Note: the PDK is modified. The flow below ran on IHP SG13G2 with a modified .lib file, in which the cells' delays, pin capacitances and power were randomly rescaled. The results are therefore not those of the original IHP SG13G2. The other PDK files (.lef, .gds, wire RC) are unchanged.

===== config.mk =====
export PLATFORM = ihp-sg13g2
export DESIGN_NAME = ram_arbiter
export DESIGN_NICKNAME = d
export VERILOG_FILES = /design/src/rtl/ram_arbiter_pkg.sv /design/src/rtl/arb_starve_cnt.sv /design/src/rtl/ram_arbiter.sv
export SDC_FILE = /design/constraint.sdc
export NUM_CORES = 1
export LEC_CHECK = 0
export BUFFER_PORTS_ARGS = -buffer_cell sg13g2_buf_4
export CORE_AREA = 20 20 83 86
export CTS_BUF_LIST = sg13g2_buf_8
export CTS_CLUSTER_SIZE = 6
export DETAILED_ROUTE_END_ITERATION = 10
export DIE_AREA = 0 0 103 106
export GPL_TIMING_DRIVEN = 0
export LIB_FILES = /design/modified/sg13g2_stdcell_typ_1p20V_25C.lib
export MAX_ROUTING_LAYER = Metal4
export PLACE_DENSITY = 0.8
export SLEW_MARGIN = 20
export SYNTH_ARGS = -nofsm -noshare
export SYNTH_HDL_FRONTEND = slang
export SYNTH_SLANG_ARGS = --single-unit

===== constraint.sdc =====
create_clock -name clk -period 1.9 [get_ports clk]
set_input_delay 0.19 -clock clk [delete_from_list [all_inputs] [get_ports clk]]
set_output_delay 0.19 -clock clk [all_outputs]
set_load 0.05 [all_outputs]

===== src/rtl/ram_arbiter_pkg.sv =====
// Shared types and constants for the RISC core RAM arbiter.
package ram_arbiter_pkg;

    localparam int AW_DEF = 5;
    localparam int DW_DEF = 8;

    typedef enum logic [1:0] {
        ST_IDLE = 2'b00,
        ST_CPU  = 2'b01,
        ST_HOST = 2'b10,
        ST_LOCK = 2'b11
    } arb_state_t;

    localparam logic [1:0] OWN_NONE = 2'b00;
    localparam logic [1:0] OWN_CPU  = 2'b01;
    localparam logic [1:0] OWN_HOST = 2'b10;

endpackage


===== src/rtl/arb_starve_cnt.sv =====
// Saturating count of consecutive host cycles denied by the arbiter.
module arb_starve_cnt #(
    parameter int W   = 4,
    parameter int MAX = 4
) (
    input  logic clk,
    input  logic rst,
    input  logic inc,
    input  logic clr,
    output logic sat
);

    localparam logic [W-1:0] MAX_V = W'(MAX);

    logic [W-1:0] cnt_q;
    logic [W-1:0] cnt_d;

    always_comb begin
        cnt_d = cnt_q;
        if (clr) begin
            cnt_d = '0;
        end else if (inc && (cnt_q != MAX_V)) begin
            cnt_d = cnt_q + 1'b1;
        end
    end

    always_ff @(posedge clk or negedge rst) begin
        if (!rst) begin
            cnt_q <= '0;
        end else begin
            cnt_q <= cnt_d;
        end
    end

    assign sat = (cnt_q == MAX_V);

endmodule


===== src/rtl/ram_arbiter.sv =====
// Shares the single-port program/data RAM between the CPU and the host loader.
module ram_arbiter
    import ram_arbiter_pkg::*;
#(
    parameter int AW            = AW_DEF,
    parameter int DW            = DW_DEF,
    parameter int HOST_WAIT_MAX = 4
) (
    input  logic          clk,
    input  logic          rst,
    input  logic          cpu_req,
    input  logic          cpu_we,
    input  logic [AW-1:0] cpu_addr,
    input  logic [DW-1:0] cpu_wdata,
    output logic          cpu_gnt,
    output logic          cpu_rvalid,
    output logic [DW-1:0] cpu_rdata,
    input  logic          host_req,
    input  logic          host_we,
    input  logic          host_lock,
    input  logic [AW-1:0] host_addr,
    input  logic [DW-1:0] host_wdata,
    output logic          host_gnt,
    output logic          host_rvalid,
    output logic [DW-1:0] host_rdata,
    input  logic          cpu_halt,
    output logic          ram_en,
    output logic          ram_we,
    output logic [AW-1:0] ram_addr,
    output logic [DW-1:0] ram_wdata,
    input  logic [DW-1:0] ram_rdata,
    output logic          locked,
    output logic [1:0]    owner
);

    arb_state_t state_q, state_d;
    logic       locked_q, locked_d;
    logic [1:0] owner_q, owner_d;
    logic       cpu_rv_q, cpu_rv_d;
    logic       host_rv_q, host_rv_d;
    logic       cpu_win, host_win;
    logic       starve_sat;

    arb_starve_cnt #(
        .W   (4),
        .MAX (HOST_WAIT_MAX)
    ) u_starve (
        .clk (clk),
        .rst (rst),
        .inc (host_req & ~host_gnt),
        .clr (host_gnt | ~host_req),
        .sat (starve_sat)
    );

    always_comb begin
        cpu_win  = 1'b0;
        host_win = 1'b0;
        if (state_q == ST_LOCK && host_lock) begin
            host_win = host_req;
        end else if (cpu_halt && host_req) begin
            host_win = 1'b1;
        end else if (host_req && starve_sat) begin
            host_win = 1'b1;
        end else if (cpu_req) begin
            cpu_win = 1'b1;
        end else if (host_req) begin
            host_win = 1'b1;
        end
    end

    // Grants are gated so nothing reaches the RAM while reset is held.
    assign cpu_gnt  = cpu_win & rst;
    assign host_gnt = host_win & rst;

    always_comb begin
        ram_en    = cpu_gnt | host_gnt;
        ram_we    = 1'b0;
        ram_addr  = '0;
        ram_wdata = '0;
        if (cpu_gnt) begin
            ram_we    = cpu_we;
            ram_addr  = cpu_addr;
            ram_wdata = cpu_wdata;
        end else if (host_gnt) begin
            ram_we    = host_we;
            ram_addr  = host_addr;
            ram_wdata = host_wdata;
        end
    end

    always_comb begin
        state_d = ST_IDLE;
        owner_d = OWN_NONE;
        if (host_gnt) begin
            owner_d = OWN_HOST;
        end else if (cpu_gnt) begin
            owner_d = OWN_CPU;
        end
        if (state_q == ST_LOCK && host_lock) begin
            state_d = ST_LOCK;
        end else if (host_gnt) begin
            state_d = host_lock ? ST_LOCK : ST_HOST;
        end else if (cpu_gnt) begin
            state_d = ST_CPU;
        end
        locked_d  = (state_d == ST_LOCK);
        cpu_rv_d  = cpu_gnt & ~cpu_we;
        host_rv_d = host_gnt & ~host_we;
    end

    always_ff @(posedge clk or negedge rst) begin
        if (!rst) begin
            state_q   <= ST_IDLE;
            locked_q  <= 1'b0;
            owner_q   <= OWN_NONE;
            cpu_rv_q  <= 1'b0;
            host_rv_q <= 1'b0;
        end else begin
            state_q   <= state_d;
            locked_q  <= locked_d;
            owner_q   <= owner_d;
            cpu_rv_q  <= cpu_rv_d;
            host_rv_q <= host_rv_d;
        end
    end

    assign locked      = locked_q;
    assign owner       = owner_q;
    assign cpu_rvalid  = cpu_rv_q;
    assign host_rvalid = host_rv_q;
    assign cpu_rdata   = cpu_rv_q ? ram_rdata : '0;
    assign host_rdata  = host_rv_q ? ram_rdata : '0;

endmodule

===== ihp-sg13g2_excerpts/config.mk =====
# Excerpt of ihp-sg13g2/config.mk
# A value set with ?= is a default, which the design's own settings replace.
export DONT_USE_CELLS += \
sg13g2_lgcp_1 \
sg13g2_sighold \
sg13g2_slgcp_1 \
sg13g2_dfrbp_2
export CORE_MARGIN ?= 17.5
export PLACE_DENSITY ?= 0.65
export MIN_ROUTING_LAYER    ?= Metal2
export MAX_ROUTING_LAYER    ?= Metal5

===== ihp-sg13g2_excerpts/tech.lef =====
# Excerpt of ihp-sg13g2/lef/sg13g2_tech.lef
LAYER Metal1
  TYPE ROUTING ;
  DIRECTION HORIZONTAL ;
  PITCH 0.42 ;
  WIDTH 0.16 ;
END Metal1
LAYER Metal2
  TYPE ROUTING ;
  DIRECTION VERTICAL ;
  PITCH 0.48 ;
  WIDTH 0.20 ;
END Metal2
LAYER Metal3
  TYPE ROUTING ;
  DIRECTION HORIZONTAL ;
  PITCH 0.42 ;
  WIDTH 0.20 ;
END Metal3
LAYER Metal4
  TYPE ROUTING ;
  DIRECTION VERTICAL ;
  PITCH 0.48 ;
  WIDTH 0.20 ;
END Metal4
LAYER Metal5
  TYPE ROUTING ;
  DIRECTION HORIZONTAL ;
  PITCH 0.42 ;
  WIDTH 0.20 ;
END Metal5
# Excerpt of ihp-sg13g2/lef/sg13g2_stdcell.lef
SITE CoreSite
  CLASS CORE ;
  SIZE 0.48 BY 3.78 ;
END CoreSite

===== ihp-sg13g2_excerpts/setRC.tcl =====
# Excerpt of ihp-sg13g2/setRC.tcl
# Resistance in kohm and capacitance in pF, per um of wire. Final timing uses extracted values instead.
set_layer_rc -layer Metal2 -resistance 2.53519E-03 -capacitance 1.69121E-04
set_layer_rc -layer Metal3 -resistance 1.54329E-03 -capacitance 1.82832E-04
set_layer_rc -layer Metal4 -resistance 6.31424E-04 -capacitance 1.66454E-04
set_layer_rc -layer Metal5 -resistance 6.84051E-04 -capacitance 8.57431E-05
set_wire_rc -signal -resistance 2.07259E-03 -capacitance 1.73072E-04
set_wire_rc -clock -resistance 2.48603E-03 -capacitance 1.44812E-04

===== ihp-sg13g2_excerpts/modified/cells.lib =====
/* modified .lib (not the original values) */
/* An excerpt, not the whole library; the values are the modified ones that the flow read. It holds,
   for a selection of cell families, the type with the most instances after synthesis (run 1). It
   also covers part of the worst setup path after synthesis (run 1). Delay tables are given for some
   arcs of that path, cut to the rows and columns near its slews and loads. Where several tables fit
   an arc's edges, the slowest sets its delay; tables that set no delay on this path are left out.
   Further tables are examples, with their first few index points only. Other cells, attributes and
   tables are omitted. */
/* /design/modified/sg13g2_stdcell_typ_1p20V_25C.lib (modified) */
library (sg13g2_stdcell_typ_1p20V_25C) {
  delay_model : table_lookup;
  capacitive_load_unit (1,pf);
  leakage_power_unit : "1pW";
  time_unit : "1ns";
  voltage_unit : "1V";
  nom_voltage : 1.2;
  power_lut_template (POWER_7x7ds1) {
    variable_1 : input_transition_time;
    variable_2 : total_output_net_capacitance;
  }
  lu_table_template (TIMING_DELAY_7x7ds1) {
    variable_1 : input_net_transition;
    variable_2 : total_output_net_capacitance;
  }
  power_lut_template (passive_POWER_7x1ds1) {
    variable_1 : input_transition_time;
  }
  cell (sg13g2_a21o_1) {
    area : 12.7008;
    cell_leakage_power : 265.937;
    pin (X) {
      direction : "output";
      function : "((A1*A2)+B1)";
      max_capacitance : 0.3;
      timing () {
        related_pin : "A2";
        timing_sense : positive_unate;
        timing_type : combinational;
        when : "!B1";
        cell_rise (TIMING_DELAY_7x7ds1) {
          index_1 ("0.174, 0.3294, 0.6408");
          index_2 ("0.039, 0.0648, 0.108");
          values ( \
            "0.188524, 0.241135, 0.328625", \
            "0.216675, 0.269224, 0.356692", \
            "0.259577, 0.311959, 0.399276" \
          );
        }
        cell_fall (TIMING_DELAY_7x7ds1) {
          index_1 ("0.0186, 0.0966");
          index_2 ("0.001, 0.0234, 0.039");
          values ( \
            "0.0734037, 0.120474, 0.146885", \
            "0.0962169, 0.143768, 0.170134" \
          );
        }
      }
      internal_power () {
        related_pin : "B1";
        rise_power (POWER_7x7ds1) {
          index_1 ("0.0186, 0.0966, 0.174");
          index_2 ("0.001, 0.0234");
          values ( \
            "0.0107471, 0.0114627", \
            "0.0101349, 0.0107422", \
            "0.0101471, 0.0105515" \
          );
        }
      }
    }
    pin (A1) {
      direction : "input";
      capacitance : 0.00239147;
      rise_capacitance : 0.00238478;
      fall_capacitance : 0.00239817;
    }
    pin (A2) {
      direction : "input";
      capacitance : 0.00247046;
      rise_capacitance : 0.00250922;
      fall_capacitance : 0.00243169;
    }
    pin (B1) {
      direction : "input";
      capacitance : 0.00231583;
      rise_capacitance : 0.00237244;
      fall_capacitance : 0.00225923;
    }
  }
  cell (sg13g2_a21oi_2) {
    area : 14.5152;
    pin (Y) {
      direction : "output";
      function : "!((A1*A2)+B1)";
      max_capacitance : 0.6;
      timing () {
        related_pin : "A2";
        timing_sense : negative_unate;
        timing_type : combinational;
        cell_rise (TIMING_DELAY_7x7ds1) {
          index_1 ("0.0186, 0.0966");
          index_2 ("0.001, 0.0468, 0.078");
          values ( \
            "0.0372266, 0.135578, 0.201519", \
            "0.0573405, 0.159765, 0.225798" \
          );
        }
      }
    }
    pin (A1) {
      direction : "input";
      capacitance : 0.00511548;
      rise_capacitance : 0.00506714;
      fall_capacitance : 0.0051638;
    }
    pin (A2) {
      direction : "input";
      capacitance : 0.00535065;
      rise_capacitance : 0.0054308;
      fall_capacitance : 0.0052705;
    }
    pin (B1) {
      direction : "input";
      capacitance : 0.0049633;
      rise_capacitance : 0.00508785;
      fall_capacitance : 0.00483873;
    }
  }
  cell (sg13g2_and2_1) {
    area : 9.072;
    cell_leakage_power : 143.114;
    pin (X) {
      direction : "output";
      function : "(A*B)";
      max_capacitance : 0.3;
      timing () {
        related_pin : "A";
        timing_sense : positive_unate;
        timing_type : combinational;
        cell_rise (TIMING_DELAY_7x7ds1) {
          index_1 ("0.0186, 0.0966, 0.174");
          index_2 ("0.001, 0.0234, 0.039");
          values ( \
            "0.079557, 0.162098, 0.214542", \
            "0.118185, 0.201894, 0.254246", \
            "0.143533, 0.228234, 0.280858" \
          );
        }
      }
      internal_power () {
        related_pin : "B";
        rise_power (POWER_7x7ds1) {
          index_1 ("0.0186, 0.0966");
          index_2 ("0.001, 0.0234");
          values ( \
            "0.0109659, 0.0115307", \
            "0.0106199, 0.0111255" \
          );
        }
      }
    }
    pin (A) {
      direction : "input";
      capacitance : 0.00193235;
      rise_capacitance : 0.00193372;
      fall_capacitance : 0.00193096;
    }
    pin (B) {
      direction : "input";
      capacitance : 0.00192745;
      rise_capacitance : 0.00196802;
      fall_capacitance : 0.00188688;
    }
  }
  cell (sg13g2_buf_1) {
    area : 7.2576;
    cell_leakage_power : 166.579;
    pin (X) {
      direction : "output";
      function : "A";
      max_capacitance : 0.3;
      timing () {
        related_pin : "A";
        timing_sense : positive_unate;
        timing_type : combinational;
        cell_rise (TIMING_DELAY_7x7ds1) {
          index_1 ("0.0186, 0.0966");
          index_2 ("0.0648, 0.108");
          values ( \
            "0.161573, 0.245678", \
            "0.185283, 0.269517" \
          );
        }
      }
    }
    pin (A) {
      direction : "input";
      capacitance : 0.00230866;
      rise_capacitance : 0.00233858;
      fall_capacitance : 0.00227873;
    }
  }
  cell (sg13g2_dfrbpq_1) {
    area : 48.9888;
    cell_leakage_power : 581.988;
    pin (Q) {
      direction : "output";
      function : "IQ";
      max_capacitance : 0.3;
      timing () {
        related_pin : "CLK";
        timing_sense : non_unate;
        timing_type : rising_edge;
        cell_rise (TIMING_DELAY_7x7ds1) {
          index_1 ("0.0186, 0.0966");
          index_2 ("0.001, 0.0234");
          values ( \
            "0.165691, 0.234849", \
            "0.205516, 0.275284" \
          );
        }
      }
    }
    pin (CLK) {
      direction : "input";
      capacitance : 0.00227114;
      rise_capacitance : 0.00243487;
      fall_capacitance : 0.00208012;
      internal_power () {
        rise_power (passive_POWER_7x1ds1) {
          index_1 ("0.0186, 0.0966");
          values ( \
            "0.0113782, 0.0109803" \
          );
        }
      }
    }
    pin (D) {
      direction : "input";
      capacitance : 0.00116409;
      rise_capacitance : 0.00115581;
      fall_capacitance : 0.00117237;
    }
    pin (RESET_B) {
      direction : "input";
      capacitance : 0.00417106;
      rise_capacitance : 0.0041792;
      fall_capacitance : 0.00416427;
    }
    ff (IQ,IQN) {
      clear : "RESET_B'";
      clocked_on : "CLK";
      next_state : "D";
    }
  }
  cell (sg13g2_inv_1) {
    area : 5.4432;
    cell_leakage_power : 67.4134;
    pin (Y) {
      direction : "output";
      function : "!(A)";
      max_capacitance : 0.3;
      timing () {
        related_pin : "A";
        timing_sense : negative_unate;
        timing_type : combinational;
        cell_rise (TIMING_DELAY_7x7ds1) {
          index_1 ("0.0186, 0.0966");
          index_2 ("0.001, 0.0234, 0.039");
          values ( \
            "0.0148066, 0.0611258, 0.0922586", \
            "0.02868, 0.0917129, 0.124086" \
          );
        }
      }
    }
    pin (A) {
      direction : "input";
      capacitance : 0.0026954;
      rise_capacitance : 0.00274405;
      fall_capacitance : 0.00264677;
    }
  }
  cell (sg13g2_nand2_1) {
    area : 7.2576;
    cell_leakage_power : 82.8705;
    pin (Y) {
      direction : "output";
      function : "!(A*B)";
      max_capacitance : 0.3;
      timing () {
        related_pin : "A";
        timing_sense : negative_unate;
        timing_type : combinational;
        cell_rise (TIMING_DELAY_7x7ds1) {
          index_1 ("0.0186, 0.0966, 0.174");
          index_2 ("0.001, 0.0234");
          values ( \
            "0.016357, 0.0625394", \
            "0.031468, 0.0932494", \
            "0.0390091, 0.117582" \
          );
        }
      }
    }
    pin (A) {
      direction : "input";
      capacitance : 0.00259734;
      rise_capacitance : 0.00263488;
      fall_capacitance : 0.0025598;
    }
    pin (B) {
      direction : "input";
      capacitance : 0.00268031;
      rise_capacitance : 0.00278643;
      fall_capacitance : 0.00257418;
    }
  }
  cell (sg13g2_nor2_1) {
    area : 7.2576;
    cell_leakage_power : 131.848;
    pin (Y) {
      direction : "output";
      function : "!(A+B)";
      max_capacitance : 0.3;
    }
    pin (A) {
      direction : "input";
      capacitance : 0.00231092;
      rise_capacitance : 0.00228926;
      fall_capacitance : 0.00233258;
    }
    pin (B) {
      direction : "input";
      capacitance : 0.00221849;
      rise_capacitance : 0.00227451;
      fall_capacitance : 0.00216246;
    }
  }
  cell (sg13g2_nor2_2) {
    area : 10.8864;
    pin (Y) {
      direction : "output";
      function : "!(A+B)";
      max_capacitance : 0.3;
      timing () {
        related_pin : "A";
        timing_sense : negative_unate;
        timing_type : combinational;
        cell_fall (TIMING_DELAY_7x7ds1) {
          index_1 ("0.0186, 0.0966");
          index_2 ("0.001, 0.0234");
          values ( \
            "0.0245906, 0.0528496", \
            "0.0508455, 0.0956446" \
          );
        }
      }
    }
    pin (A) {
      direction : "input";
      capacitance : 0.00441052;
      rise_capacitance : 0.00437578;
      fall_capacitance : 0.00444527;
    }
    pin (B) {
      direction : "input";
      capacitance : 0.00425928;
      rise_capacitance : 0.00437085;
      fall_capacitance : 0.00414771;
    }
  }
  cell (sg13g2_o21ai_1) {
    area : 9.072;
    cell_leakage_power : 205.157;
    pin (Y) {
      direction : "output";
      function : "!((A1+A2)*B1)";
      max_capacitance : 0.3;
      timing () {
        related_pin : "A1";
        timing_sense : negative_unate;
        timing_type : combinational;
        cell_rise (TIMING_DELAY_7x7ds1) {
          index_1 ("0.0186, 0.0966, 0.174");
          index_2 ("0.001, 0.0234, 0.039");
          values ( \
            "0.082215, 0.275061, 0.40711", \
            "0.117278, 0.314919, 0.447317", \
            "0.140077, 0.349031, 0.481913" \
          );
        }
      }
    }
    pin (A1) {
      direction : "input";
      capacitance : 0.00256238;
      rise_capacitance : 0.00263278;
      fall_capacitance : 0.00249198;
    }
    pin (A2) {
      direction : "input";
      capacitance : 0.00253886;
      rise_capacitance : 0.00268093;
      fall_capacitance : 0.00239678;
    }
    pin (B1) {
      direction : "input";
      capacitance : 0.00243932;
      rise_capacitance : 0.00250771;
      fall_capacitance : 0.00237093;
    }
  }
  cell (sg13g2_xnor2_1) {
    area : 14.5152;
    cell_leakage_power : 225.93;
    pin (Y) {
      direction : "output";
      function : "!(A^B)";
      max_capacitance : 0.3;
      timing () {
        related_pin : "A";
        timing_sense : non_unate;
        timing_type : combinational;
        cell_rise (TIMING_DELAY_7x7ds1) {
          index_1 ("0.0186, 0.0966");
          index_2 ("0.001, 0.0234");
          values ( \
            "0.0375333, 0.128626", \
            "0.0565371, 0.150822" \
          );
        }
      }
    }
    pin (A) {
      direction : "input";
      capacitance : 0.00460987;
      rise_capacitance : 0.00463708;
      fall_capacitance : 0.00458265;
    }
    pin (B) {
      direction : "input";
      capacitance : 0.00417241;
      rise_capacitance : 0.00418988;
      fall_capacitance : 0.00415495;
    }
  }
}

# results with the modified .lib
Word-level counts from Yosys, hierarchy flattened
Index checks and enable logic that the tools add are counted.
{"block": "word_totals", "ff_bits": 11, "input_bits": 42, "out_inout_bits": 38, "elab_cells": 51}
{"block": "op_classes", "addsub": 1, "eq_ne": 4, "n_mux": 24, "n_bitwise": 11, "reduce_logical": 5}
{"operator": "$mux 8", "n": 4}
{"operator": "$mux 1", "n": 13}
{"operator": "$mux 5", "n": 2}
{"operator": "$mux 4", "n": 2}
{"operator": "$mux 2", "n": 3}
{"operator": "$and 1x1->1", "n": 5}
{"operator": "$add 4x1->4 const B", "n": 1}
{"operator": "$eq 2x2->1 const B", "n": 2}
{"operator": "$eq 4x3->1 const B", "n": 1}
{"operator": "$logic_and 1x1->1", "n": 4}
{"operator": "$ne 4x3->1 const B", "n": 1}
{"operator": "$not 1->1", "n": 4}
{"operator": "$or 1x1->1", "n": 2}
{"operator": "$reduce_bool 2->1", "n": 1}

Depth between registers and ports, before layout
Gate-level depths: netlist (run 1).
{"block": "logic_depth", "ltp_word": 11, "ltp_mapped": 6, "ltp_nobuf": 4}

Modules after synthesis
From an unflattened synthesis (run 1), not the netlist that was laid out.
{"block": "unflattened", "hier_cells": 120, "hier_area_um2": 1576.7}
{"mod": "ram_arbiter", "instances": 1, "cells_per_inst": 101, "area_per_inst_um2": 1228.3, "seq_area_each_um2": 342.9}
{"mod": "arb_starve_cnt", "instances": 1, "cells_per_inst": 19, "area_per_inst_um2": 348.4, "seq_area_each_um2": 196.0}

Worst setup path after synthesis (run 1)
OpenSTA, ideal clock, no wires.
{"block": "synth_path", "path_type": "register to output", "from": "register u_starve.cnt_q[0]", "to": "output port ram_addr[0]", "arrival_time_ns": 0.841, "path_slack_ns": 0.869, "path_stages_with_launch": 6, "n_path_buf": 1, "path_cell_list": "dfrbpq_1 nor2_2 a21o_1 a21oi_2 buf_1 a21o_1"}
{"item": "from (decl)", "line": "arb_starve_cnt.sv:15", "source": "logic [W-1:0] cnt_q;"}
{"item": "from (signal assigned)", "line": "arb_starve_cnt.sv:31", "source": "cnt_q <= cnt_d;"}
{"item": "$eq 4x3->1", "line": "arb_starve_cnt.sv:35", "source": "assign sat = (cnt_q == MAX_V);"}
{"item": "$logic_and 1x1->1", "line": "ram_arbiter.sv:62", "source": "end else if (host_req && starve_sat) begin"}
{"item": "$mux 1", "line": "ram_arbiter.sv:62"}
{"item": "$mux 1", "line": "ram_arbiter.sv:60", "source": "end else if (cpu_halt && host_req) begin"}
{"item": "$mux 1", "line": "ram_arbiter.sv:58", "source": "if (state_q == ST_LOCK && host_lock) begin"}
{"item": "$and 1x1->1", "line": "ram_arbiter.sv:72", "source": "assign cpu_gnt = cpu_win & rst;"}
{"item": "named net cpu_gnt", "line": "ram_arbiter.sv:15", "source": "output logic cpu_gnt,"}
{"item": "$mux 5", "line": "ram_arbiter.sv:80", "source": "if (cpu_gnt) begin"}
{"item": "to (decl)", "line": "ram_arbiter.sv:29", "source": "output logic [AW-1:0] ram_addr,"}
The timed path passes the listed nets, and every way through them passes these cells.

Worst setup path after layout (run 1)
{"block": "layout_path", "from": "input port rst", "to": "output port ram_addr[2]"}
{"block": "layout_via", "elab_chain_len": 3}
{"item": "from (decl)", "line": "ram_arbiter.sv:10", "source": "input logic rst,"}
{"item": "$and 1x1->1", "line": "ram_arbiter.sv:73", "source": "assign host_gnt = host_win & rst;"}
{"item": "$mux 5", "line": "ram_arbiter.sv:84", "source": "end else if (host_gnt) begin"}
{"item": "$mux 5 (*)", "line": "ram_arbiter.sv:80"}
Every way passes the cells marked *; elsewhere a longest branch is shown, timed or not.

Use of the excerpt's cells after synthesis (run 1)
{"lib_cell": "and2_1", "n": 19, "area_um2": 172.4}
{"lib_cell": "nor2_1", "n": 19, "area_um2": 137.9}
{"lib_cell": "nand2_1", "n": 17, "area_um2": 123.4}
{"lib_cell": "a21o_1", "n": 15, "area_um2": 190.5}
{"lib_cell": "dfrbpq_1", "n": 11, "area_um2": 538.9}
{"lib_cell": "o21ai_1", "n": 3, "area_um2": 27.2}
{"lib_cell": "buf_1", "n": 3, "area_um2": 21.8}
{"lib_cell": "inv_1", "n": 3, "area_um2": 16.3}
{"lib_cell": "xnor2_1", "n": 2, "area_um2": 29.0}
{"lib_cell": "a21oi_2", "n": 1, "area_um2": 14.5}
{"lib_cell": "nor2_2", "n": 1, "area_um2": 10.9}
{"lib_cell": "other types (9)", "n": 17, "area_um2": 168.7}
{"lib_cell": "all cells", "n": 111, "area_um2": 1451.5}

Worst setup path after synthesis (run 1), arc by arc
OpenSTA, ideal clock, no wires.
{"block": "synth_launch", "path_type": "register to output", "launch_clk_at_ns": 0.0000}
{"lib_cell": "dfrbpq_1", "arc": "CLK -> Q", "edges": "rise -> rise", "in_slew_ns": 0.0000, "load_pF": 0.0165, "arc_delay_ns": 0.2040}
{"lib_cell": "nor2_2", "arc": "A -> Y", "edges": "rise -> fall", "in_slew_ns": 0.0814, "load_pF": 0.0077, "arc_delay_ns": 0.0581}
{"lib_cell": "a21o_1", "arc": "A2 -> X", "edges": "fall -> fall", "in_slew_ns": 0.0365, "load_pF": 0.0072, "arc_delay_ns": 0.0916}
{"lib_cell": "a21oi_2", "arc": "A2 -> Y", "edges": "fall -> rise", "in_slew_ns": 0.0289, "load_pF": 0.0166, "arc_delay_ns": 0.0736}
{"lib_cell": "buf_1", "arc": "A -> X", "edges": "rise -> rise", "in_slew_ns": 0.0711, "load_pF": 0.0737, "arc_delay_ns": 0.1950}
{"lib_cell": "a21o_1", "arc": "A2 -> X", "edges": "rise -> rise", "in_slew_ns": 0.2148, "load_pF": 0.0500, "arc_delay_ns": 0.2183}
{"block": "synth_path_end", "arrival_time_ns": 0.8407, "t_required_ns": 1.7100, "path_slack_ns": 0.8693}

# results with the modified .lib
==> metrics.yaml, run 1 <==
timing:
  fmax_mhz: 708
  setup_viol: 0
  hold_viol: 0
  fin_crit_sh_pct: 74.4
  max-slew-margin-rel_pct: 89.2
  drv_fanout: 0
  rsz0062_at_grt: "no"
  slew_violations: 0
  skew_ns: 0.00117
  worst_pin_slew_ns: 0.271
  setup_tns_ns: 0
  period_needed_ns: 1.41
global_route:
  first_global_vias: 1057
  grt.total_usage_pct: 9.68
  antenna_found_initial: 0
  grt_overflow: 0
  grt_pass1_wl_um: 7860
  grt_max_degree: 9
clock_network:
  cts_resized: 0
  cts_buffers: 3
  clock_sinks: 11
  cts_tree: "built"
  cts_setup_buffers: 0
  htree_levels: 1
  cts_root_buf: "buf_8"
  postCtsHoldBufs: 0
  cts_buffer_depth: 2
  clk_latency_ns: 0.08
  clkSlewWorstSetupHoldPaths_ns: 0.02
synthesis:
  netlist_instances: 111
  yosysTopAreaCellShare_pct: 37.1
  ys_ff_latch: 11
  synth_nets: 153
  synth.area.top_cells: "dfrbpq_1 (37%), a21o_1 (13%), and2_1 (12%)"
  yosysUniqueCellTypes: 20
  ys_seq_area_share_pct: 37.1
  ys_warn_count: 1
  syn_area_um2: 1450
  synth_top_cell_by_area: "dfrbpq_1"
  avgSynthCellArea_um2: 13.1
detailed_routing:
  wl_per_cell_um: 26.1
  wl_metal4_um: 3
  wl_metal2_um: 2480
  via_per_inst: 4.91
  drt-initial-drc-count: 40
  metal3_wirelength_um: 2760
  drc: 0
  ant_nets: 0
  drtPass1Iterations: 4
  wl_um: 5250
  vias: 986
die:
  die_area_um2: 10900
  dieHeight_um: 106
  rows: 16
  core_area_um2: 3770
  die_w_um: 103
  nWellTaps: 0
  start_util_pct: 38.5
  ios: 80
hold_path:
  hold_class: "in -> reg"
final_layout:
  layout_common_cells: "buf_4 (79), and2_1 (19), nor2_1 (19)"
  final_common_cell: "buf_4"
  antenna_cells: 0
  layout.nets: 244
  area_growth_syn_to_layout_pct: 87.8
  drive_gt1_share_pct: 43.3
  final_util_pct: 72.2
worst_setup_path:
  end_kind: "output pin"
  cp_slowest_cell: "buf_1"
  slowest_delay_ns: 0.14
  crit_chain: "buf_4, buf_1, buf_1, and2_1, buf_1, buf_1, buf_1, nand2_1, nor2_1, a21o_1, buf_4"
  required_ns: 1.71
  crit_buf_inv: 7
  worstSetupStartpointType: "input port"
  cp.arrival_ns: 1.22
  cpMostUsedCell: "buf_1"
  criticalPathCategory: "in -> out"
  worstPathMaxFanout: 8
  critPathTopFamily: "buffers and inverters"
run:
  drv_cap: 0
pwr:
  irDropWorstVdd_v: 0.00236
  p_leak_nw: 159
  power_density_nw_per_um2: 280
run_status:
  status: "finished, final reports clean"
placement:
  dp_hpwl_um: 4660
  gp_congestion: 0.779
  numPortBuffers: 79
kinds of logic (layout without fill, tap and decap cells):
| group | Yosys count | in the layout | share of synthesized area, % |
|---|---|---|---|
| buf+inv | 8 | 98 | 3.88 |
| simple gates | 66 | 66 | 37.1 |
| flops | 11 | 11 | 37.1 |
| compound gates | 23 | 23 | 18.9 |
| xor+xnor | 3 | 3 | 3.00 |
final cells by class:
| cell class | count | area, um^2 |
|---|---|---|
| buffer | 5 | 39.9 |
| clock buffer | 3 | 70.8 |
| multi-input combinational | 92 | 856 |
| timing repair buffer | 86 | 1200 |
| fill | 190 | 1050 |
| sequential | 11 | 539 |
| clock inverter | 1 | 5.44 |
| inverter | 3 | 16.3 |
power breakdown:
group	switching, W	total (W)	internal [W]
sequential	0.00000447	0.000342	0.000337
combinational	0.000107	0.000228	0.000121
clock	0.0000526	0.000193	0.000140
final timing paths:
path | slack, ns | startpoint | to | depth (start not counted)
worst max-delay path | 0.49 | rst | ram_addr[2] | 11
worst min-delay path | 0.21 | cpu_we | cpu_rvalid$_DFF_PN0_ | 2
worst max register to register | 0.94 | u_starve.cnt_q[2]$_DFFE_PN0P_ | u_starve.cnt_q[2]$_DFFE_PN0P_ | 5
worst min register to register | 0.29 | state_q[0]$_DFF_PN0_ | state_q[1]$_DFF_PN0_ | 2
max in group asynchronous | 1.33 | rst | state_q[0]$_DFF_PN0_ | 3
min in group asynchronous | 0.42 | rst | u_starve.cnt_q[3]$_DFFE_PN0P_ | 2
flip-flops by register name (all words and copies together) (netlist names):
signal and flops:
cpu_rvalid 1, owner 2, state_q 2, host_rvalid 1
locked 1, u_starve.cnt_q 4
per-stage QoR:
| step | hold WS, ns | cell area, um^2 | instances | setup WS, ns | power (W) |
|---|---|---|---|---|---|
| global route | 0.211 | 2730 | 201 | 0.391 | 0.000787 |
| global placement | 0.284 | 2600 | 190 | 0.842 | 0.000565 |
| CTS | 0.209 | 2730 | 201 | 0.483 | 0.000766 |
| detailed placement | 0.287 | 2650 | 197 | 0.489 | 0.000572 |
| finish | 0.211 | 2730 | 201 | 0.487 | 0.000763 |
| floorplan | 0.245 | 1450 | 111 | 0.869 | 0.000451 |
cells in the mapped netlist:
master,instances
nand2b_1,2
xnor2_1,2
inv_1,3
a221oi_1,1
and2_1,19
nor2b_2,1
a21o_1,15
buf_1,3
nand2_1,17
nor2_2,1
dfrbpq_1,11
nor2_1,19
buf_2,2
xor2_1,1
nand3_1,3
nor2b_1,2
a21oi_1,3
o21ai_1,3
nor3_1,2
a21oi_2,1
layer usage:
metal | track usage [%] | share of wire (%) | up-vias
Metal2 | 16.4 | 47 | 432
Metal5 | - | 0 | -
Metal3 | 11.8 | 53 | 2
Metal1 | - | - | 552
Metal4 | 0 | 0.057 | 0
Power figures use the tool's default switching activity.
==> inputs of run 2 (changes only) <==
Clock period 1.9 ns to 1.36 ns, I/O delays scaled along.
# results with the modified .lib
==> run 2 against run 1 <==
  * Via count is 0.30% lower
  * First-iteration DRC count stayed put
  * Critical path depth stayed put
  * Critical path type unchanged
  * Sequential power rose by 40%
  * Highest routed layer unchanged
==> metrics.yaml, run 2 (same netlist as run 1, synthesis figures left out) <==
final_layout:
  antenna_cells: 0  # unchanged
  area_growth_syn_to_layout_pct: 87.9  # was 87.8%
  final_cells: 201  # unchanged
  drive_gt1_share_pct: 43.8  # was 43.3%
  top_register: "u_starve.cnt_q"  # unchanged
  fillCellCount: 190  # unchanged
  layout_common_cells: "buf_4 (79), and2_1 (19), nor2_1 (19)"  # unchanged
  layout.nets: 244  # unchanged
  largest_reg_flops: 4  # unchanged
  final_common_cell: "buf_4"  # unchanged
worst_setup_path:
  criticalPathCategory: "in -> out"  # unchanged
  required_ns: 1.22  # was 1.71 ns
  crit_end: "ram_addr[2]"  # unchanged
  r2r-start: "u_starve.cnt_q[2]$_DFFE_PN0P_"  # unchanged
  r2r_slack_ns: 0.40  # was 0.94 ns
  worstSetupStartpointType: "input port"  # unchanged
  r2r_end: "u_starve.cnt_q[2]$_DFFE_PN0P_"  # unchanged
  reg2regPathDepth: 5  # unchanged
  end_kind: "output pin"  # unchanged
  cp.arrival_ns: 1.12  # was 1.22 ns
  crit_start: "rst"  # unchanged
  worstPathMaxFanout: 8  # unchanged
die:
  die_area_um2: 10900  # unchanged
  nWellTaps: 0  # unchanged
  ios: 80  # unchanged
  dieHeight_um: 106  # unchanged
  rows: 16  # unchanged
  core_area_um2: 3770  # unchanged
  die_w_um: 103  # unchanged
  start_util_pct: 38.5  # unchanged
run:
  drv_cap: 0  # unchanged
pwr:
  irDropWorstVdd_v: 0.00330  # was 0.00236 V
  p_int_w: 0.000837  # was 0.000599 W
  clockPowerShare_pct: 25.3  # about the same
  power_frac_seq_pct: 44.8  # about the same
  p_leak_nw: 159  # about the same
  swShare_pct: 21.5  # about the same
  total_power_w: 0.00107  # was 0.000763 W
  combPwrFrac_pct: 29.9  # about the same
  power_density_nw_per_um2: 391  # was 280 nW/um^2
  p_switching_w: 0.000229  # was 0.000164 W
detailed_routing:
  wl_per_cell_um: 26.1  # about the same
  ant_nets: 0  # unchanged
  drc: 0  # unchanged
  vias: 983  # was 986
  wl_um: 5250  # about the same
  drt-initial-drc-count: 40  # unchanged
  drtPass1Iterations: 4  # unchanged
  via_per_inst: 4.89  # was 4.91
clock_network:
  postCtsHoldBufs: 0  # unchanged
  clk_latency_ns: 0.09  # was 0.08 ns
  clkSlewWorstSetupHoldPaths_ns: 0.02  # about the same
  htree_levels: 1  # unchanged
  cts_buffers: 3  # unchanged
  cts_tree: "built"  # unchanged
  cts_root_buf: "buf_8"  # unchanged
  clock_sinks: 11  # unchanged
  cts_buffer_depth: 2  # unchanged
hold_path:
  hold_class: "in -> reg"  # unchanged
timing:
  setup_viol: 0  # unchanged
  setup_tns_ns: 0  # unchanged
  worst_pin_slew_ns: 0.278  # was 0.271 ns
  fin_crit_sh_pct: 92.7
  fmax_mhz: 794
  period_needed_ns: 1.26
  rsz0062_at_grt: "no"  # unchanged
  drv_fanout: 0  # unchanged
  skew_ns: 0.00116  # was 0.00117 ns
  hold_viol: 0  # unchanged
  slew_violations: 0  # unchanged
  max-slew-margin-rel_pct: 88.9  # was 89.2%
placement:
  numPortBuffers: 79  # unchanged
  place_inst: 197  # unchanged
  gp_congestion: 0.779  # unchanged
  dp_hpwl_um: 4660  # unchanged
global_route:
  first_global_vias: 1057  # unchanged
  antenna_found_initial: 0  # unchanged
  grt.total_usage_pct: 9.68  # unchanged
  grt_overflow: 0  # unchanged
  grt_pass1_wl_um: 7860  # unchanged
  grt_max_degree: 9  # unchanged
run_status:
  status: "finished, final reports clean"  # unchanged
run 2: power by group through the flow:
stage          Combinational [W]  Sequential, W  Clock, W
6_report                0.000319       0.000478  0.000270
5_1_grt                 0.000336       0.000479  0.000286
4_1_cts                 0.000320       0.000478  0.000272
3_5_place_dp            0.000320       0.000480         0
3_3_place_gp            0.000308       0.000481         0
2_1_floorplan           0.000139       0.000491         0
run 2: per-layer routing:
metal	vias to the layer above	wire, um	GRT usage, %
Metal5	-	0	-
Metal4	0	3	0
Metal3	2	2750	11.8
Metal2	429	2490	16.4
Metal1	552	-	-
run 2: critical path, stage by stage:
cell and delay, ns:
buf_4 0.04, buf_1 0.12, buf_2 0.11, and2_1 0.11, buf_1 0.10, buf_1 0.08
buf_1 0.11, nand2_1 0.05, nor2_1 0.09, a21o_1 0.08, buf_4 0.08
run 2: how the worst min path moves through the flow:
stage,start,to,slack [ns],depth (start not counted)
finish,cpu_we,cpu_rvalid$_DFF_PN0_,0.16,2
CTS,cpu_we,cpu_rvalid$_DFF_PN0_,0.16,2
detailed placement,cpu_we,cpu_rvalid$_DFF_PN0_,0.25,2
global route,cpu_we,cpu_rvalid$_DFF_PN0_,0.16,2
floorplan,cpu_we,cpu_rvalid$_DFF_PN0_,0.19,1
global placement,cpu_we,cpu_rvalid$_DFF_PN0_,0.24,2
run 2: repair_timing:
action	in CTS	in global routing
setup endpoints to repair	0	5
setup buffers	0	0
endpoints found under the hold margin	0	0
gates resized for setup	0	1
run 2: metrics by stage:
| step | utilization, % | cell area [um^2] | hold slack [ns] | setup WS [ns] |
|---|---|---|---|---|
| 6_report | 72.3 | 2730 | 0.157 | 0.0998 |
| 5_1_grt | 72.3 | 2730 | 0.157 | 0.0102 |
| 4_1_cts | 72.2 | 2730 | 0.155 | 0.0513 |
| 3_5_place_dp | 70.2 | 2650 | 0.247 | 0.0571 |
| 3_3_place_gp | 68.8 | 2600 | 0.244 | 0.410 |
| 2_1_floorplan | - | 1450 | 0.191 | 0.383 |
run 2: cell type report:
type	count	area (um^2)	area share, %
plain buffers	5	39.9	1.46
clock buffers	3	70.8	2.59
clock inverters	1	5.44	0.200
inverters	3	16.3	0.599
multi-input cells	92	856	31.4
flip-flops and latches	11	539	19.8
repair buffers	86	1200	44.0
==> inputs of run 3 (changes only) <==
Settings changed: CTS_BUF_LIST sg13g2_buf_8 to unset.
# results with the modified .lib
==> run 3 against run 2 <==
  * Cell count did not move
  * Final area fell by 1.5%
  * Largest power group unchanged
  * Critical path type unchanged
  * Largest cell class unchanged
  * Clock power fell by 56%
==> metrics.yaml, run 3 (same netlist as run 1, synthesis figures left out) <==
die:
  dieHeight_um: 106  # unchanged
  nWellTaps: 0  # unchanged
  core_area_um2: 3770  # unchanged
  rows: 16  # unchanged
  die_w_um: 103  # unchanged
  die_area_um2: 10900  # unchanged
  start_util_pct: 38.5  # unchanged
  ios: 80  # unchanged
timing:
  slew_violations: 0  # unchanged
  max-slew-margin-rel_pct: 89.5  # was 88.9%
  holdWs_ns: 0.135  # was 0.157 ns
  skew_ns: 0.00662  # was 0.00116 ns
  setup_tns_ns: 0  # unchanged
  period_needed_ns: 1.26  # about the same
  fmax_mhz: 793  # was 794 MHz
  hold_viol: 0  # unchanged
  fin_crit_sh_pct: 92.7  # about the same
  worst_pin_slew_ns: 0.262  # was 0.278 ns
  rsz0062_at_grt: "no"  # unchanged
  setup_viol: 0  # unchanged
  drv_fanout: 0  # unchanged
global_route:
  first_global_vias: 1057  # unchanged
  grt_pass1_wl_um: 7810  # was 7860 um
  grt.total_usage_pct: 9.56  # was 9.68%
  antenna_found_initial: 0  # unchanged
  grt_max_degree: 9  # unchanged
  grt_overflow: 0  # unchanged
pwr:
  power_density_nw_per_um2: 340  # was 391 nW/um^2
  irDropWorstVdd_v: 0.00539  # was 0.00330 V
  p_leak_nw: 161  # was 159 nW
  total_power_w: 0.000913  # was 0.00107 W
  p_int_w: 0.000701  # was 0.000837 W
  swShare_pct: 23.3  # was 21.5%
  clockPowerShare_pct: 13.1  # was 25.3%
  power_frac_seq_pct: 52.0  # was 44.8%
  p_switching_w: 0.000212  # was 0.000229 W
  combPwrFrac_pct: 34.9  # was 29.9%
detailed_routing:
  ant_nets: 0  # unchanged
  wl_per_cell_um: 25.9  # was 26.1 um
  drc: 0  # unchanged
  wl_metal4_um: 8  # was 3 um
  drt-initial-drc-count: 43  # was 40
  drtPass1Iterations: 4  # unchanged
  via_per_inst: 4.96  # was 4.89
  metal3_wirelength_um: 2800  # was 2750 um
  wl_um: 5200  # was 5250 um
  wl_metal2_um: 2400  # was 2490 um
  vias: 997  # was 983
worst_setup_path:
  cpMostUsedCell: "buf_1"  # unchanged
  cp_slowest_cell: "buf_1"  # unchanged
  criticalPathCategory: "in -> out"  # unchanged
  cp.arrival_ns: 1.13  # was 1.12 ns
  r2r-start: "u_starve.cnt_q[2]$_DFFE_PN0P_"  # unchanged
  worstPathMaxFanout: 8  # unchanged
  end_kind: "output pin"  # unchanged
  r2r_slack_ns: 0.41  # was 0.40 ns
  r2r_end: "u_starve.cnt_q[2]$_DFFE_PN0P_"  # unchanged
  crit_chain: "buf_4, buf_1, buf_2, and2_1, buf_1, buf_1, buf_1, nand2_1, nor2_1, a21o_1, buf_4"  # unchanged
  required_ns: 1.22  # about the same
  reg2regPathDepth: 5  # unchanged
  worstSetupStartpointType: "input port"  # unchanged
  slowest_delay_ns: 0.12  # about the same
final_layout:
  layout.nets: 244  # unchanged
  antenna_cells: 0  # unchanged
  largest_reg_flops: 4  # unchanged
  final_common_cell: "buf_4"  # unchanged
  top_register: "u_starve.cnt_q"  # unchanged
  layout_common_cells: "buf_4 (79), and2_1 (19), nor2_1 (19)"  # unchanged
  drive_gt1_share_pct: 43.8  # unchanged
  area_growth_syn_to_layout_pct: 85.0  # was 87.9%
clock_network:
  cts_buffers: 3  # unchanged
  htree_levels: 1  # unchanged
  clkSlewWorstSetupHoldPaths_ns: 0.03  # was 0.02 ns
  cts_tree: "built"  # unchanged
  clk_latency_ns: 0.11  # was 0.09 ns
  cts_setup_buffers: 0  # unchanged
  cts_buffer_depth: 2  # unchanged
  postCtsHoldBufs: 0  # unchanged
  clock_sinks: 11  # unchanged
  cts_root_buf: "buf_2"  # was buf_8
placement:
  numPortBuffers: 79  # unchanged
  gp_congestion: 0.779  # unchanged
  dp_hpwl_um: 4660  # unchanged
hold_path:
  worst_hold_startpoint: "cpu_we"  # unchanged
  min_to: "cpu_rvalid$_DFF_PN0_"  # unchanged
  worstHoldPathCells: 2  # unchanged
  hold_class: "in -> reg"  # unchanged
run_status:
  status: "finished, final reports clean"  # unchanged
run:
  drv_cap: 0  # unchanged
-- run 3: changes by cell type in the layout (fill, tap and decap cells not counted), sizes merged --
cell	change
buf	+1
inv	-1
-- run 3: critical path: cells and delay by family --
kind | cells | cell delay, ns
AOI/OAI and AO/OA | 1 | 0.08
and+or+nand+nor | 3 | 0.25
buffers and inverters | 7 | 0.64
-- run 3: cell type report --
type / instances / area, um^2
flip-flops and latches: 11 / 539
clock buffers: 4 / 34.5
inverters: 3 / 16.3
fillers: 196 / 1090
multi-input cells: 92 / 856
plain buffers: 5 / 39.9
repair buffers: 86 / 1200
-- run 3: stage by stage --
step,area [um^2],worst slack (ns),utilization (%),instances
floorplan,1450,0.383,-,111
global placement,2600,0.410,68.8,190
CTS,2680,0.0550,71.1,201
finish,2690,0.0989,71.2,201
global route,2690,0.0126,71.2,201
detailed placement,2650,0.0571,70.2,197
-- run 3: power groups by stage --
| stage | clock (W) | combinational [W] | sequential, W |
|---|---|---|---|
| after floorplan | 0 | 0.000139 | 0.000491 |
| after global placement | 0 | 0.000308 | 0.000481 |
| after detailed placement | 0 | 0.000320 | 0.000480 |
| after CTS | 0.000121 | 0.000320 | 0.000475 |
| after global routing | 0.000134 | 0.000336 | 0.000476 |
| final | 0.000119 | 0.000319 | 0.000475 |
-- run 3: worst max path at each step --
stage	start	end	cells past startpoint
3_5_place_dp	rst	ram_addr[2]	11
6_report	rst	ram_addr[2]	11
5_1_grt	rst	ram_addr[2]	11
2_1_floorplan	u_starve.cnt_q[0]$_DFFE_PN0P_	ram_addr[0]	5
4_1_cts	rst	ram_addr[2]	11
3_3_place_gp	rst	ram_addr[0]	8
-- run 3: what timing repair did --
action                     in CTS  in global routing
setup endpoints to repair       0                  5
resized for setup               0                  1
hold endpoints to repair        0                  0
-- run 3: routing by layer --
metal	track usage [%]	up-vias	part of all wire [%]
Metal1	-	551	-
Metal2	15.9	440	46
Metal3	11.8	6	54
Metal4	0	0	0.15
Metal5	-	-	0
